<file path="config.mk">
export PLATFORM = asap7
export DESIGN_NAME = mseq_load_ng
export DESIGN_NICKNAME = d
export VERILOG_FILES = /design/src/rtl/mseq_load_ng.sv
export SDC_FILE = /design/constraint.sdc
export NUM_CORES = 2
export LEC_CHECK = 0
export BUFFER_PORTS_ARGS = -buffer_cell BUFx2_ASAP7_75t_R
export CELL_PAD_IN_SITES_DETAIL_PLACEMENT = 0
export CELL_PAD_IN_SITES_GLOBAL_PLACEMENT = 1
export CORE_ASPECT_RATIO = 1.5
export CORE_MARGIN = 2.5
export CORE_UTILIZATION = 30
export CORNER = TC
export DETAILED_ROUTE_END_ITERATION = 8
export PLACE_DENSITY_LB_ADDON = 0.1
export SYNTH_ARGS = -nofsm -noshare
export SYNTH_HDL_FRONTEND = slang
export SYNTH_SLANG_ARGS = --single-unit
</file>
<file path="constraint.sdc">
# times in ps, capacitances in fF
create_clock -name clk_i -period 1070 [get_ports clk_i]
set_input_delay 53.5 -clock clk_i [delete_from_list [all_inputs] [get_ports clk_i]]
set_output_delay 53.5 -clock clk_i [all_outputs]
set_load 5 [all_outputs]
</file>
<file path="src/rtl/mseq_load_ng.sv">
// Matrix sequential load unit: packs nibbles from AXI R beats into
// multi-exit lane entries held in a circular buffer and streams them out.
module mseq_load_ng #(
  parameter int unsigned DLEN         = 64,
  parameter int unsigned NrExits      = 2,
  parameter int unsigned AxiDataWidth = 64,
  parameter int unsigned BufDepth     = 4,
  parameter int unsigned RmnWidth     = 8,
  localparam int unsigned EntryNbs    = (DLEN / 4) * NrExits,
  localparam int unsigned BusNbs      = AxiDataWidth / 4,
  localparam int unsigned BusNSize    = $clog2(BusNbs),
  localparam int unsigned OccW        = $clog2(BufDepth) + 1
) (
  input  logic                    clk_i,
  input  logic                    rst_i,
  input  logic                    axi_r_valid_i,
  output logic                    axi_r_ready_o,
  input  logic [AxiDataWidth-1:0] axi_r_data_i,
  input  logic [1:0]              axi_r_resp_i,
  input  logic                    txn_valid_i,
  output logic                    txn_ready_o,
  input  logic [BusNSize-1:0]     txn_addr_lo_i,
  input  logic [BusNSize:0]       txn_lbn_i,
  input  logic [RmnWidth-1:0]     txn_rmn_beat_i,
  input  logic                    txn_is_head_i,
  input  logic                    txn_is_final_i,
  input  logic                    flush_i,
  output logic                    tx_valid_o,
  input  logic                    tx_ready_i,
  output logic [EntryNbs*4-1:0]   tx_data_o,
  output logic [EntryNbs-1:0]     tx_en_o,
  output logic                    tx_last_o,
  output logic [OccW-1:0]         occupancy_o,
  output logic                    err_o
);

  localparam int unsigned WinW = BusNSize + 2;
  localparam int unsigned PtrW = $clog2(EntryNbs) + 1;
  localparam int unsigned NW   = (PtrW > WinW) ? PtrW : WinW;
  localparam int unsigned AW   = $clog2(BufDepth);
  localparam int unsigned EW   = EntryNbs * 4;
  localparam int unsigned SW   = EW + AxiDataWidth;

  typedef enum logic [1:0] {IDLE, ACTIVE, DRAIN} state_e;

  state_e              state_q;
  logic [EW-1:0]       buf_data_q [BufDepth];
  logic [EntryNbs-1:0] buf_en_q   [BufDepth];
  logic [BufDepth-1:0] buf_last_q;
  logic [AW:0]         enq_ptr_q, deq_ptr_q;
  logic [NW-1:0]       bus_nb_cnt_q, seq_nb_ptr_q;
  logic                err_q;
  logic                tx_hold_q;

  logic [AW-1:0]       enq_idx, deq_idx;
  logic                empty, full;
  logic [NW-1:0]       win_lo, win_hi, avail, space, n_nbs, seq_next, rd_off;
  logic                final_beat, deq_fire, commit, split, consume, enq_fire, drain_ack;
  logic [SW-1:0]       bus_shift;
  logic [EW-1:0]       ent_shift;
  logic [EntryNbs:0]   cnt_mask;
  logic [EntryNbs-1:0] wr_en;
  logic [EW-1:0]       wr_data;

  assign enq_idx = enq_ptr_q[AW-1:0];
  assign deq_idx = deq_ptr_q[AW-1:0];
  assign empty   = (enq_ptr_q == deq_ptr_q);
  assign full    = (enq_idx == deq_idx) && (enq_ptr_q[AW] != deq_ptr_q[AW]);

  // Nibble window of the presented beat and room left in the entry being built.
  always_comb begin
    win_lo = txn_is_head_i ? NW'(txn_addr_lo_i) : '0;
    win_hi = (txn_rmn_beat_i == '0) ? NW'(txn_lbn_i) : NW'(BusNbs);
    avail  = win_hi - win_lo - bus_nb_cnt_q;
    space  = NW'(EntryNbs) - seq_nb_ptr_q;
    rd_off = win_lo + bus_nb_cnt_q;
  end

  assign final_beat = txn_is_final_i && (txn_rmn_beat_i == '0);
  assign deq_fire   = !empty && tx_ready_i && !flush_i;
  assign commit     = (state_q == ACTIVE) && axi_r_valid_i && txn_valid_i && !flush_i
                      && (!full || deq_fire);
  assign split      = (avail > space);
  assign n_nbs      = split ? space : avail;
  assign consume    = commit && !split;
  assign seq_next   = seq_nb_ptr_q + n_nbs;
  assign enq_fire   = commit && (split || (seq_next == NW'(EntryNbs)) || final_beat);
  assign drain_ack  = (state_q == DRAIN) && !flush_i;

  assign axi_r_ready_o = consume || drain_ack;
  assign txn_ready_o   = axi_r_ready_o;

  // Align the selected bus nibbles to the entry write position and build the enable mask.
  always_comb begin
    wr_data   = '0;
    bus_shift = {{EW{1'b0}}, axi_r_data_i} >> {rd_off, 2'b00};
    ent_shift = EW'(bus_shift << {seq_nb_ptr_q, 2'b00});
    cnt_mask  = ({{EntryNbs{1'b0}}, 1'b1} << n_nbs) - {{EntryNbs{1'b0}}, 1'b1};
    wr_en     = EntryNbs'(cnt_mask << seq_nb_ptr_q);
    for (int unsigned j = 0; j < EntryNbs; j++) begin
      wr_data[4*j +: 4] = wr_en[j] ? ent_shift[4*j +: 4] : 4'h0;
    end
  end

  // Entry storage: wipe on reset/flush, retire the dequeued slot, merge commit writes.
  always_ff @(posedge clk_i) begin
    if (rst_i || flush_i) begin
      for (int unsigned i = 0; i < BufDepth; i++) begin
        buf_data_q[i] <= '0;
        buf_en_q[i]   <= '0;
      end
      buf_last_q <= '0;
    end else begin
      if (deq_fire) begin
        buf_data_q[deq_idx] <= '0;
        buf_en_q[deq_idx]   <= '0;
        buf_last_q[deq_idx] <= 1'b0;
      end
      // When full, the enq slot is the one leaving this cycle, so the write starts from a clean slot.
      if (commit) begin
        buf_data_q[enq_idx] <= (full ? '0 : buf_data_q[enq_idx]) | wr_data;
        buf_en_q[enq_idx]   <= (full ? '0 : buf_en_q[enq_idx]) | wr_en;
        buf_last_q[enq_idx] <= consume && final_beat;
      end
    end
  end

  // Control FSM, buffer pointers, split counters and sticky error flag.
  always_ff @(posedge clk_i) begin
    if (rst_i) begin
      state_q      <= IDLE;
      enq_ptr_q    <= '0;
      deq_ptr_q    <= '0;
      bus_nb_cnt_q <= '0;
      seq_nb_ptr_q <= '0;
      err_q        <= 1'b0;
    end else if (flush_i) begin
      enq_ptr_q    <= '0;
      deq_ptr_q    <= '0;
      bus_nb_cnt_q <= '0;
      seq_nb_ptr_q <= '0;
      err_q        <= 1'b0;
      if ((state_q == ACTIVE) && (bus_nb_cnt_q != '0)) begin
        state_q <= DRAIN;
      end
    end else begin
      if (enq_fire) begin
        enq_ptr_q <= enq_ptr_q + (AW+1)'(1);
      end
      if (deq_fire) begin
        deq_ptr_q <= deq_ptr_q + (AW+1)'(1);
      end
      if (consume && (axi_r_resp_i != 2'b00)) begin
        err_q <= 1'b1;
      end
      case (state_q)
        IDLE: begin
          if (txn_valid_i) begin
            state_q      <= ACTIVE;
            bus_nb_cnt_q <= '0;
            seq_nb_ptr_q <= '0;
          end
        end
        ACTIVE: begin
          if (commit) begin
            if (split) begin
              seq_nb_ptr_q <= '0;
              bus_nb_cnt_q <= bus_nb_cnt_q + n_nbs;
            end else begin
              bus_nb_cnt_q <= '0;
              if (final_beat || (seq_next == NW'(EntryNbs))) begin
                seq_nb_ptr_q <= '0;
              end else begin
                seq_nb_ptr_q <= seq_next;
              end
              if (final_beat) begin
                state_q <= IDLE;
              end
            end
          end
        end
        DRAIN: begin
          state_q      <= IDLE;
          bus_nb_cnt_q <= '0;
        end
        default: state_q <= IDLE;
      endcase
    end
  end

  // Sanity checks on presented beats and on downstream valid stability.
  always_ff @(posedge clk_i) begin
    if (rst_i) begin
      tx_hold_q <= 1'b0;
    end else begin
      tx_hold_q <= tx_valid_o && !tx_ready_i && !flush_i;
      if ((state_q == ACTIVE) && axi_r_valid_i && txn_valid_i) begin
        assert (win_hi <= NW'(BusNbs));
        assert (avail <= NW'(BusNbs));
        if (txn_rmn_beat_i == '0) begin
          assert (txn_lbn_i != '0);
        end
      end
      if (tx_hold_q) begin
        assert (tx_valid_o);
      end
    end
  end

  assign tx_valid_o  = !empty;
  assign tx_data_o   = buf_data_q[deq_idx];
  assign tx_en_o     = buf_en_q[deq_idx];
  assign tx_last_o   = buf_last_q[deq_idx];
  assign occupancy_o = enq_ptr_q - deq_ptr_q;
  assign err_o       = err_q;

endmodule

</file>
Yosys cells after proc, flatten, opt, wreduce, memory -nomap -nowiden:

Memories as Yosys holds them, arrays and structs flattened. A register that Yosys moved wholly into a read port is not among the register bits.
Cells that the tools add are included.

* register bits: 25
* RAM bits: 640
* bits of input ports: 91
* output and inout bits: 168
* logic and storage cells: 175
* memories: 2

Memory list
* buf_data_q: depth 4, bits a word 128, rd ports 2, clocked after memory_dff 2, write ports 4, line 47 `logic [EW-1:0] buf_data_q [BufDepth];`
* buf_en_q: depth 4, bits a word 32, rd ports 2, clocked after memory_dff 2, write ports 4, line 48 `logic [EntryNbs-1:0] buf_en_q [BufDepth];`

* add/subtract/negate cells: 10
* order comparisons: 5
* equality and inequality tests: 13
* shift-type cells: 4
* multiplexer cells: 90
* bitwise logic cells: 4
* reductions and logical operators: 40

Operators with widths (number)
* two-way mux 128 bit: 3
* OR reduction 128 bit: 2
* << shifter 192 x 8 -> 128 bit: 1
* >> shifter 64 x 8 -> 192 bit: 1
* two-way mux 4 bit: 36
* OR 128 bit: 1
* two-way mux 32 bit: 3
* OR reduction 32 bit: 2
* two-way mux 6 bit: 7
* two-way mux 2 bit: 18
* << shifter 1 x 6 -> 33 bit, first input constant: 1
* << shifter 33 x 6 -> 32 bit: 1
* subtractor 33 x 1 -> 33 bit, second input constant: 1
* OR 32 bit: 1
* case mux 6 bit (3 select lines): 1
* logical AND 1 bit: 16
* two-way mux 1 bit: 15
* adder 6 bit: 2
* != test 3 bit, second input constant: 4
* case mux 6 bit (2 select lines): 1
* zero test 8 bit: 1
* adder 3 x 1 -> 3 bit, second input constant: 2
* adder 4 x 6 -> 6 bit: 1
* == test 6 bit, second input constant: 1
* other kinds (30): 44

Logic depth before layout (Yosys ltp):

* depth after elaboration: 13
* mapped depth: 27

Worst setup path before layout:

Ideal clock, no wire load.

* kind: input-to-reg
* from: input txn_rmn_beat_i[7]
* to: register bus_nb_cnt_q[4]
* setup time: 18.2 ps
* arrival time: 844.7 ps
* required time: 1051.8 ps
* path slack: 207.1 ps
* cell stages on the path: 23
* path buffers: 3
* cells stage by stage: OR4x1 > BUFx3 > NOR2x1 > NAND2x1 > FAx1 > XOR2x2 > OAI21x1 > OR4x1 > AO32x1 > XOR2x2 > BUFx3 > AOI211x1 > BUFx3 > NAND2x1 > AO21x1 > NOR2x1 > FAx1 > MAJx2 > MAJx2 > XNOR2x2 > OR2x2 > AO221x1 > INVx1

* word-level cells in the longest chain between the ends: 10

RTL lines
* start: declaration: line 24 `input logic [RmnWidth-1:0] txn_rmn_beat_i,`
* zero test 8 bit *
* two-way mux 5 bit *: line 73 `win_hi = (txn_rmn_beat_i == '0) ? NW'(txn_lbn_i) : NW'(BusNbs);`
* subtractor 5 x 4 -> 6 bit *: line 74 `avail = win_hi - win_lo - bus_nb_cnt_q;`
* subtractor 6 bit *: line 74
* > comparator 6 bit: line 83 `assign split = (avail > space);`
* two-way mux 6 bit: line 84 `assign n_nbs = split ? space : avail;`
* adder 6 bit: line 168 `bus_nb_cnt_q <= bus_nb_cnt_q + n_nbs;`
* two-way mux 6 bit *: line 166 `if (split) begin`
* two-way mux 6 bit *: line 165 `if (commit) begin`
* case mux 6 bit (3 select lines) *: line 156 `case (state_q)`
* end signal: assignment: line 168
* end: declaration: line 51 `logic [NW-1:0] bus_nb_cnt_q, seq_nb_ptr_q;`

Mark *: on every way between the ends. The rest lies on a longest branch, timed or not. The select of a mux whose other input is x is not followed.
A chain may end at the register's enable or synchronous reset.

==> results.toml <==
[detailed_routing]
drt-total-wl_um = 26300
via_per_inst = 9.21
first_pass_iters = 4
drtAntennaViolNets = 0
drt_iter0_drc = 1402
drc = 0
num_vias = 58200
wl_per_cell_um = 4.16

[power]
p_leak_nw = 718
peakVddDrop_mv = 1.50
power.density_mw_per_mm2 = 2600

[sta]
final.period_utilization_pct = 91.6
finalCriticalPeriod_ps = 980
slew_headroom_pct = 3.28
finalMaxSlewViolations = 0
rsz0062_at_grt = "false"
hold_violations = 0
fin_skew_ps = 13.3
worst_pin_slew_ps = 310
fmax_mhz = 1020
hold-worst-slack_ps = 12.9
setup_viol = 0
tns_ps = 0

[logic_synthesis]
ys.flop_type = "DFFHQNx1"
synth_top_area_share_pct = 27.9
syn_nets = 6011
async_flop_share_pct = 0
ys_ff_latch = 669
yosys-top-cells-area = "DFFHQNx1, AO22x1, AO21x1, OA211x2, NAND2x1"
avgSynthCellArea_um2 = 0.118
synth-seq-area-share_pct = 27.9
yosys_warnings = 1
yosysUniqueCellTypes = 50
syn_inst = 5907
synth_top_area_cell = "DFFHQNx1"
syn_area_um2 = 700

[cts]
cts.sinks = 669
cts_buffer_depth = 3
cts_max_level = 2
cts-root-buf = "BUFx16f"
clk_pin_slew_worst_paths_ps = 17
cts_resized = 0
worstSkewPairLatency_ps = 96
cts_made_buffers = 40
cts_tree = "done"

[cells_and_area]
final_cell_mix = "AO21x1, DFFHQNx1, INVx1"
drive_above_1_share_pct = 29.6
nNetsFinal = 5846
antennaDiodeCount = 0
utilization_pct = 31.4
layout-area-overhead-vs-synth_pct = 3.95
final_common_cell = "AO21x1"
final_cells = 6320

[floorplan]
coreArea_mm2 = 0.00232
io_pins = 259
rows = 218
initial_core_util_pct = 30.2
fp.dieH_um = 64.1
die_w_um = 44.4
dieArea_mm2 = 0.00285

[placement]
io_buffers = 258
dp_hpwl_um = 17700
gp_congestion = 0.616
dpl.cell_count = 6236

[setup_path]
r2r_start = "bus_nb_cnt_q[3]$_SDFFE_PP0P_"
worst-endpoint-arrival_ps = 1048
slowest_delay_ps = 120
worst_r2r_path_depth = 20
slowest_stage = "FAx1"
crit_required_ps = 1137
path_cells = "INVx1 > FAx1 > XOR2x2 > OAI21x1 > OR4x1 > AO32x1 > XOR2x2 > OA21x2 > AOI211x1 > BUFx3 > NAND2x1 > BUFx3 > NAND2x1 > INVx1 > AO211x2 > AO221x1 > OA21x2 > AO21x1 > AOI21x1 > OAI22x1"
start_kind = "flop"
r2r_end = "buf_en_q[3][20]$_SDFFCE_PN0P_"
worst-path-max-fanout = 16
rrSetupSlack_ps = 90
crit_type = "reg2reg"
end_kind = "flop"

[hold_path]
hold_path_end = "buf_last_q[0]$_SDFF_PP0_"
hold_path_class = "in2reg"
whs_path_depth = 3
min_from = "txn_is_final_i"

[global_routing]
grt_overflow = 0
grt_pass1_vias = 49100
grtUsageTotal_pct = 10.5
grt_max_degree = 121
grt_pass1_wl_um = 35600

[run]
maxCapViolCount = 0

[run_status]
status = "completed"
## layer usage
metal / track usage (%) / routed length (um) / up-vias
M1: - / - / 20900
M2: 24.3 / 10600 / 34100
M3: 22.3 / 13100 / 2935
M4: 2.14 / 1870 / 284
M5: 1.96 / 702 / 0
M6: 0 / 0 / 0
M7: 0 / 0 / -
## metrics by stage
step | total power, W | area, um^2 | worst slack (ps)
after floorplan | 0.00108 | 700 | 207
after global placement | 0.00117 | 703 | 31.5
after detailed placement | 0.00117 | 703 | 20.4
after CTS | 0.00190 | 726 | 92.6
after global routing | 0.00194 | 727 | 62.0
final | 0.00189 | 727 | 89.6
## power by group
| group | switching (W) | leakage, nW | internal [W] |
|---|---|---|---|
| Combinational | 0.000262 | 535 | 0.000143 |
| Sequential | 0.000000898 | 147 | 0.000742 |
| Clock | 0.000298 | 35.3 | 0.000445 |
## cell usage after synthesis (all sizes together), types with 12 or more instances
master	number
OA31	16
AO221	51
AOI211	16
FA	13
AND4	24
OA211	533
AND3	98
AOI22	29
AOI221	14
AO22	524
NOR2	280
OR3	106
OR2	73
DFFHQN	669
AO21	754
INV	628
AO31	22
AOI21	46
OAI22	171
NAND3	13
AO32	99
XNOR2	23
NAND2	496
AO222	12
AO211	17
OR4	24
AND2	287
OA21	220
OAI21	40
BUF	565
## timing repair
item	in CTS	in global routing
hold endpoints to repair	6	0
hold buffers	8	0
setup buffers	0	0
## cell type report
| type | count | area [um^2] |
|---|---|---|
| Clock buffer | 64 | 21.2 |
| Clock inverter | 10 | 1.56 |
| Fill cell | 11200 | 1590 |
| Inverter | 628 | 27.7 |
| Multi-Input combinational cell | 4045 | 436 |
| Sequential cell | 669 | 195 |
| Tap cell | 546 | 15.9 |
| Timing Repair Buffer | 358 | 30.1 |
## sequential cells by signal, indices dropped and copies added, names as in the netlist, named ones only
signal	flops
bus_nb_cnt_q	6
buf_last_q	4
buf_en_q	128
seq_nb_ptr_q	6
state_q	2
enq_ptr_q	3
deq_ptr_q	3
buf_data_q	512
err_o	1
## logic make-up (layout without fill, tap and decap cells)
| logic type | Yosys count | in the layout | share of synthesized area (%) |
|---|---|---|---|
| XOR/XNOR | 29 | 29 | 0.667 |
| flip-flops | 669 | 669 | 27.9 |
| buffers and inverters | 1193 | 1060 | 9.88 |
| AND/OR/NAND/NOR | 1424 | 1424 | 18.2 |
| AO/OA/AOI/OAI | 2576 | 2576 | 42.9 |
| adder cells (fa/ha/maj) | 16 | 16 | 0.436 |
## worst max path at each step
stage                                 startpoint                         endpoint  depth (start not counted)
floorplan                      txn_rmn_beat_i[7]     bus_nb_cnt_q[4]$_SDFFE_PP0P_                         23
global placement               txn_rmn_beat_i[3]  buf_data_q[2][82]$_SDFFCE_PN0P_                         23
detailed placement             txn_rmn_beat_i[3]    buf_en_q[2][20]$_SDFFCE_PN0P_                         23
CTS                 bus_nb_cnt_q[3]$_SDFFE_PP0P_    buf_en_q[3][20]$_SDFFCE_PN0P_                         20
global route        bus_nb_cnt_q[3]$_SDFFE_PP0P_    buf_en_q[3][20]$_SDFFCE_PN0P_                         20
finish              bus_nb_cnt_q[3]$_SDFFE_PP0P_    buf_en_q[3][20]$_SDFFCE_PN0P_                         20
## worst max-delay path, delay by kind of cell, from the launching register on
| family | cells | cell delay (ps) |
|---|---|---|
| XOR/XNOR | 2 | 121 |
| AO/OA/AOI/OAI | 10 | 384 |
| flip-flops | 1 | 82 |
| buffers and inverters | 4 | 157 |
| adder cells (fa/ha/maj) | 1 | 120 |
| AND/OR/NAND/NOR | 3 | 73 |
(Power assumes the default switching activity.)
